<file path="config.mk">
export PLATFORM = ihp-sg13g2
export DESIGN_NAME = disp_scan_ctrl
export DESIGN_NICKNAME = d
export VERILOG_FILES = /design/src/rtl/disp_scan_ctrl_pkg.sv /design/src/rtl/disp_scan_ctrl_scan_prescaler.sv /design/src/rtl/disp_scan_ctrl.sv
export SDC_FILE = /design/constraint.sdc
export NUM_CORES = 1
export LEC_CHECK = 0
export ABC_CLOCK_PERIOD_IN_PS = 1850
export BUFFER_PORTS_ARGS = -buffer_cell sg13g2_buf_1
export CORE_MARGIN = 20
export CORE_UTILIZATION = 54
export DETAILED_ROUTE_END_ITERATION = 10
export HOLD_SLACK_MARGIN = 0.12
export PLACE_DENSITY = 0.85
export REMOVE_ABC_BUFFERS = 1
export SETUP_SLACK_MARGIN = 0.05
export SYNTH_ARGS = -nofsm -noshare
export SYNTH_HDL_FRONTEND = slang
export SYNTH_SLANG_ARGS = --single-unit
</file>
<file path="constraint.sdc">
create_clock -name disp_scan_ctrl_clk -period 1.85 [get_ports disp_scan_ctrl_clk]
set_clock_uncertainty 0.1 [all_clocks]
set_input_delay 0 -clock disp_scan_ctrl_clk [delete_from_list [all_inputs] [get_ports disp_scan_ctrl_clk]]
set_output_delay 0 -clock disp_scan_ctrl_clk [all_outputs]
set_load 0.02 [all_outputs]
</file>
<file path="src/rtl/disp_scan_ctrl_pkg.sv">
// Shared constants, state encoding and anode helper for the 8-digit display scanner.
package disp_scan_ctrl_pkg;

    localparam int NUM_DIGITS     = 8;
    localparam int RC_W           = $clog2(NUM_DIGITS);
    localparam int FIELD_DIGITS   = 4;
    localparam int ALARM_DIGIT_LO = 0;
    localparam int CLOCK_DIGIT_LO = 4;

    localparam logic [NUM_DIGITS-1:0] ANODE_OFF = 8'hFF;

    typedef enum logic [1:0] {
        ST_OFF  = 2'd0,
        ST_DEAD = 2'd1,
        ST_ON   = 2'd2
    } scan_state_e;

    function automatic logic [NUM_DIGITS-1:0] anode_for(input logic [RC_W-1:0] digit);
        anode_for = ~(NUM_DIGITS'(1) << digit);
    endfunction

endpackage

</file>
<file path="src/rtl/disp_scan_ctrl_scan_prescaler.sv">
// Digit-slot counter: counts 0..PRESCALE-1, flags the last dead-time cycle and the last slot cycle.
module disp_scan_ctrl_scan_prescaler #(
    parameter int PRESCALE = 100000,
    parameter int DEAD_CYC = 1000
) (
    input  logic clk,
    input  logic rst_n,
    input  logic clr,
    input  logic en,
    output logic dead_end,
    output logic slot_end
);

    localparam int CW = (PRESCALE > 2) ? $clog2(PRESCALE) : 1;

    logic [CW-1:0] cnt_q;
    logic [CW-1:0] cnt_d;

    assign dead_end = en && (cnt_q == CW'(DEAD_CYC - 1));
    assign slot_end = en && (cnt_q == CW'(PRESCALE - 1));

    always_comb begin
        cnt_d = cnt_q;
        if (clr) begin
            cnt_d = '0;
        end else if (en) begin
            cnt_d = slot_end ? '0 : cnt_q + CW'(1);
        end
    end

    always_ff @(posedge clk or negedge rst_n) begin
        if (!rst_n) begin
            cnt_q <= '0;
        end else begin
            cnt_q <= cnt_d;
        end
    end

endmodule

</file>
<file path="src/rtl/disp_scan_ctrl.sv">
// Display scan sequencer: digit select, dead-time anode blanking, per-frame BCD snapshots
// and blink blanking for the edit modes.
module disp_scan_ctrl
    import disp_scan_ctrl_pkg::*;
#(
    parameter int PRESCALE     = 100000,
    parameter int DEAD_CYC     = 1000,
    parameter int BLINK_FRAMES = 62
) (
    input  logic                  disp_scan_ctrl_clk,
    input  logic                  disp_scan_ctrl_rst_n,
    input  logic                  disp_scan_ctrl_en,
    input  logic [NUM_DIGITS-1:0] disp_scan_ctrl_blink_mask,
    input  logic [15:0]           disp_scan_ctrl_clock_in,
    input  logic [15:0]           disp_scan_ctrl_alarm_in,
    output logic [RC_W-1:0]       disp_scan_ctrl_rc,
    output logic [15:0]           disp_scan_ctrl_clock_snap,
    output logic [15:0]           disp_scan_ctrl_alarm_snap,
    output logic [NUM_DIGITS-1:0] disp_scan_ctrl_an,
    output logic                  disp_scan_ctrl_frame_start
);

    localparam int FW = $clog2(BLINK_FRAMES + 1);

    scan_state_e           state_q, state_d;
    logic [RC_W-1:0]       rc_q, rc_d;
    logic [15:0]           clock_snap_q, clock_snap_d;
    logic [15:0]           alarm_snap_q, alarm_snap_d;
    logic [NUM_DIGITS-1:0] an_q, an_d;
    logic                  frame_start_q, frame_start_d;
    logic [FW-1:0]         frame_cnt_q, frame_cnt_d;
    logic                  blink_phase_q, blink_phase_d;

    logic                  dead_end;
    logic                  slot_end;
    logic [NUM_DIGITS-1:0] blink_sel;
    logic [NUM_DIGITS-1:0] digit_blank;

    disp_scan_ctrl_scan_prescaler #(
        .PRESCALE (PRESCALE),
        .DEAD_CYC (DEAD_CYC)
    ) u_prescaler (
        .clk      (disp_scan_ctrl_clk),
        .rst_n    (disp_scan_ctrl_rst_n),
        .clr      (!disp_scan_ctrl_en || (state_q == ST_OFF)),
        .en       (state_q != ST_OFF),
        .dead_end (dead_end),
        .slot_end (slot_end)
    );

    // Mask layout: alarm digits in the low field, clock digits in the high field.
    assign blink_sel[ALARM_DIGIT_LO +: FIELD_DIGITS] = disp_scan_ctrl_blink_mask[ALARM_DIGIT_LO +: FIELD_DIGITS];
    assign blink_sel[CLOCK_DIGIT_LO +: FIELD_DIGITS] = disp_scan_ctrl_blink_mask[CLOCK_DIGIT_LO +: FIELD_DIGITS];

    generate
        for (genvar gi = 0; gi < NUM_DIGITS; gi++) begin : g_blank
            assign digit_blank[gi] = blink_sel[gi] & blink_phase_d;
        end
    endgenerate

    always_comb begin
        state_d       = state_q;
        rc_d          = rc_q;
        clock_snap_d  = clock_snap_q;
        alarm_snap_d  = alarm_snap_q;
        frame_start_d = 1'b0;
        frame_cnt_d   = frame_cnt_q;
        blink_phase_d = blink_phase_q;
        if (!disp_scan_ctrl_en) begin
            state_d       = ST_OFF;
            rc_d          = '0;
            frame_cnt_d   = '0;
            blink_phase_d = 1'b0;
        end else begin
            unique case (state_q)
                ST_OFF: begin
                    state_d       = ST_DEAD;
                    rc_d          = '0;
                    clock_snap_d  = disp_scan_ctrl_clock_in;
                    alarm_snap_d  = disp_scan_ctrl_alarm_in;
                    frame_start_d = 1'b1;
                    frame_cnt_d   = '0;
                    blink_phase_d = 1'b0;
                end
                ST_DEAD: begin
                    if (dead_end) state_d = ST_ON;
                end
                ST_ON: begin
                    if (slot_end) begin
                        state_d = ST_DEAD;
                        if (rc_q == RC_W'(NUM_DIGITS - 1)) begin
                            rc_d          = '0;
                            clock_snap_d  = disp_scan_ctrl_clock_in;
                            alarm_snap_d  = disp_scan_ctrl_alarm_in;
                            frame_start_d = 1'b1;
                            if (frame_cnt_q == FW'(BLINK_FRAMES - 1)) begin
                                frame_cnt_d   = '0;
                                blink_phase_d = ~blink_phase_q;
                            end else begin
                                frame_cnt_d = frame_cnt_q + FW'(1);
                            end
                        end else begin
                            rc_d = rc_q + RC_W'(1);
                        end
                    end
                end
                default: state_d = ST_OFF;
            endcase
        end
    end

    // Anodes follow the next-cycle state so the pins line up with rc and the slot counter.
    always_comb begin
        an_d = ANODE_OFF;
        if ((state_d == ST_ON) && !digit_blank[rc_d]) begin
            an_d = anode_for(rc_d);
        end
    end

    always_ff @(posedge disp_scan_ctrl_clk or negedge disp_scan_ctrl_rst_n) begin
        if (!disp_scan_ctrl_rst_n) begin
            state_q       <= ST_OFF;
            rc_q          <= '0;
            clock_snap_q  <= '0;
            alarm_snap_q  <= '0;
            an_q          <= ANODE_OFF;
            frame_start_q <= 1'b0;
            frame_cnt_q   <= '0;
            blink_phase_q <= 1'b0;
        end else begin
            state_q       <= state_d;
            rc_q          <= rc_d;
            clock_snap_q  <= clock_snap_d;
            alarm_snap_q  <= alarm_snap_d;
            an_q          <= an_d;
            frame_start_q <= frame_start_d;
            frame_cnt_q   <= frame_cnt_d;
            blink_phase_q <= blink_phase_d;
        end
    end

    assign disp_scan_ctrl_rc          = rc_q;
    assign disp_scan_ctrl_clock_snap  = clock_snap_q;
    assign disp_scan_ctrl_alarm_snap  = alarm_snap_q;
    assign disp_scan_ctrl_an          = an_q;
    assign disp_scan_ctrl_frame_start = frame_start_q;

endmodule

</file>
==> metrics.md <==
| Metric | Value |
|---|---|
| Status | `complete, but fails checks` |
| Failing checks | `max-fanout violations` |
| Antenna Nets Post-Route | `0` |
| Residual DRC | `0` |
| CP arrival | `between 1.5 and 2 ns` |
| Most frequent cells after synthesis | `dfrbpq_1, mux2_1, nor2_1, inv_1, o21ai_1` |
| Post-synthesis sequential element count | `70` |
| Design area | `0.00822 mm2` |
| Min Tclk post-route | `1.77 ns` |
| Area leader, netlist | `dfrbpq_1` |
| Insertion delay to the later sink of the worst-skew pair | `about 0.33 ns` |
| IO buf count | `86` |
| Initial DRC count | `242` |
| Core box area | `0.0108 mm2` |
| Boundary Pins | `a little under 90` |
| Number of diodes | `0` |
| Most frequent cell after synthesis | `dfrbpq_1` |
| Pin count of the biggest net entering global routing | `17` |
| Final period utilization | `0.958` |
| Maximum vdd drop | `approximately 7700 uV` |
| Hold path endpoint | `disp_scan_ctrl_clock_snap[7]` |
| # Taps | `0` |
| Tot GR Track Use | `0.0926` |
| Post-Route WL | `~15 mm` |
| Vias per cell | `6.16` |
| Fin Hold WS | `0.139 ns` |
| Min-delay worst type | `in2reg` |
| Hold Path Cell Cnt | `3` |
| Clk slew on worst S/H paths | `around 0.040 ns` |
| TritonRoute pass-1 iters | `4` |
| Vias in the first global route | `2983` |
| Crit-path max FO | `6` |
| Hold wc startpoint | `disp_scan_ctrl_clock_in[7]` |
| Synth area leaders | `dfrbpq_1, mux2_1, nor2_1, xnor2_1, o21ai_1` |
| CP Launch Type | `flop` |
| DR WL/cell | `29.7 um` |
| Slew margin rel. | `0.853` |
| Fin nets | `535` |
| Max-fanout violation count | `1` |
| Antenna violations before repair | `0` |
| WP data required | `1.95 ns` |
| CTS HTree Levels | `4` |
| Die H | `146 um` |
| Max Freq | `0.564 GHz` |
| Crit. End Element | `flop` |
| CP max-delay cell | `nor4_1` |
| Max stage delay on crit path | `roughly 0.30 ns` |
| First-pass GRT wire length | `around 22 mm` |
| Total clock buffers created by CTS | `17` |
| Worst Reg-to-Reg Cells | `7` |
| CTS root buffer | `buf_4` |
| Final Hold Fails | `0` |
| RSZ-0062 raised after global routing | `false` |
| Reg2reg setup slack | `0.08 ns` |
| Synth Area per Inst | `20.2 um2` |
| Lkg Pwr | `0.235 uW` |
| Top FF cell, synth | `dfrbpq_1` |
| Pwr dens | `448 mW/mm2` |
| Clock Path Buffers | `2` |
| Fraction of layout cells with a size suffix above 1 | `0.0640` |
| Pins Over Slew Limit | `0` |
| Die ar. | `around 0.021 mm2` |
| Worst R2R End | `u_prescaler.cnt_q[16]` |
| Yosys warning count | `1` |
| Via count | `a little over 3000` |
| Synthesized area | `0.00610 mm2` |
| Distinct cell type count after synthesis | `33` |
| Placed inst area | `0.00670 mm2` |
| Row Count | `27` |
| Worst-Margin Slew | `0.367 ns` |
| Total grt overflow | `0` |
| Clk sink count | `70` |
| Share of the synthesized area in the top cell type | `0.563` |
| CP cell instances | `nand4_1 -> nor4_1 -> and3_1 -> and4_1 -> nand3_1 -> xor2_1 -> nor2_1` |
| Die Wd | `roughly 150 um` |
| Seq/Total Area, Yosys | `0.563` |
| Maxcap violations | `0` |
| Reg-to-reg startpoint | `u_prescaler.cnt_q[5]` |
| Area growth, synth to finish | `34.8%` |
| Final Setup Violations | `0` |
| Cells after Synth | `302` |
| Worst path top cell family by delay | `simple AND/OR/NAND/NOR gates` |
| GPL Wtd Cong | `0.521` |
| DP Wirelength | `8.86 mm` |
| WS Path Type | `reg2reg` |
| CTS tree | `done` |
| Worst path bufs/invs | `0` |
| Initial Util | `0.563` |
through the flow:
stage | cells | utilization | setup WS [ns] | setup TNS, ns | power, uW
3_3_place_gp | 404 | 0.619 | 0.104 | 0 | 2470
2_1_floorplan | 288 | - | -0.298 | -9.73 | 2350
4_1_cts | 487 | 0.745 | 0.0727 | 0 | 3630
5_1_grt | 500 | 0.759 | 0.0361 | 0 | 3780
3_5_place_dp | 404 | 0.619 | 0.00651 | 0 | 2490
6_report | 500 | 0.759 | 0.0783 | 0 | 3680
metal layers:
| layer | wire, um | GRT usage |
|---|---|---|
| Metal5 | 0 | 0 |
| Metal4 | 1470 | 0.00582 |
| Metal3 | 4710 | 0.107 |
| Metal2 | 8700 | 0.281 |
report_power, final:
group,internal [uW],switching [uW]
logic,183,181
registers,2160,44.8
clock network,667,447
total,3010,673
repair_timing:
item                                    in CTS  in global routing
hold endpoints to repair                    65                  5
setup buffers                                0                  8
hold buffers                                56                  5
endpoints found under the setup margin      15                 25
gates resized for setup                      3                  4
pin swaps                                    0                  5
placed cells by master (no fill, tap or decap), types with 13 or more instances in the layout:
master	count
buf_1	117
buf_8	16
dfrbpq_1	68
dlygate4sd3_1	61
inv_1	30
mux2_1	36
nand2_1	13
nor2_1	29
nor3_1	15
o21ai_1	17
xnor2_1	13
state kept, by name, indices dropped and copies added, names as in the netlist:
name and cells:
disp_scan_ctrl_an 8, frame_cnt_q 6, disp_scan_ctrl_rc 3, disp_scan_ctrl_clock_snap 16, disp_scan_ctrl_alarm_snap 16, disp_scan_ctrl_frame_start 1, u_prescaler.cnt_q 17, state_q 2
blink_phase_q 1
worst register-to-register path: stages (launching register included):
cell,delay [ns]
dfrbpq_1,0.26
nand4_1,0.17
nor4_1,0.30
and3_1,0.26
and4_1,0.23
nand3_1,0.12
xor2_1,0.12
nor2_1,0.08
cells by family after synthesis:
family | count (synthesis) | synth area share
mux | 36 | 0.107
flops | 70 | 0.563
simple gates | 112 | 0.175
xor+xnor | 22 | 0.0524
compound gates | 28 | 0.0452
buf+inv | 34 | 0.0574
how the worst max path moves through the flow:
stage,from,to,slack (ns),depth (start not counted)
2_1_floorplan,u_prescaler.cnt_q[0],disp_scan_ctrl_alarm_snap[0],-0.30,6
3_3_place_gp,u_prescaler.cnt_q[11],disp_scan_ctrl_clock_snap[9],0.10,7
3_5_place_dp,u_prescaler.cnt_q[0],disp_scan_ctrl_alarm_snap[12],0.007,7
4_1_cts,u_prescaler.cnt_q[11],disp_scan_ctrl_an[1],0.07,8
5_1_grt,u_prescaler.cnt_q[0],disp_scan_ctrl_an[6],0.04,10
6_report,u_prescaler.cnt_q[5],u_prescaler.cnt_q[16],0.08,7
area by class of cell:
| class | instances | area [um2] |
|---|---|---|
| sequential | 70 | 3430 |
| fill | 405 | 2610 |
| multi-input combinational | 198 | 2320 |
| timing repair buffer | 185 | 1910 |
| clock buffer | 17 | 392 |
| inverter | 20 | 109 |
| clock inverter | 10 | 54.4 |
Power figures use the tool's default switching activity.
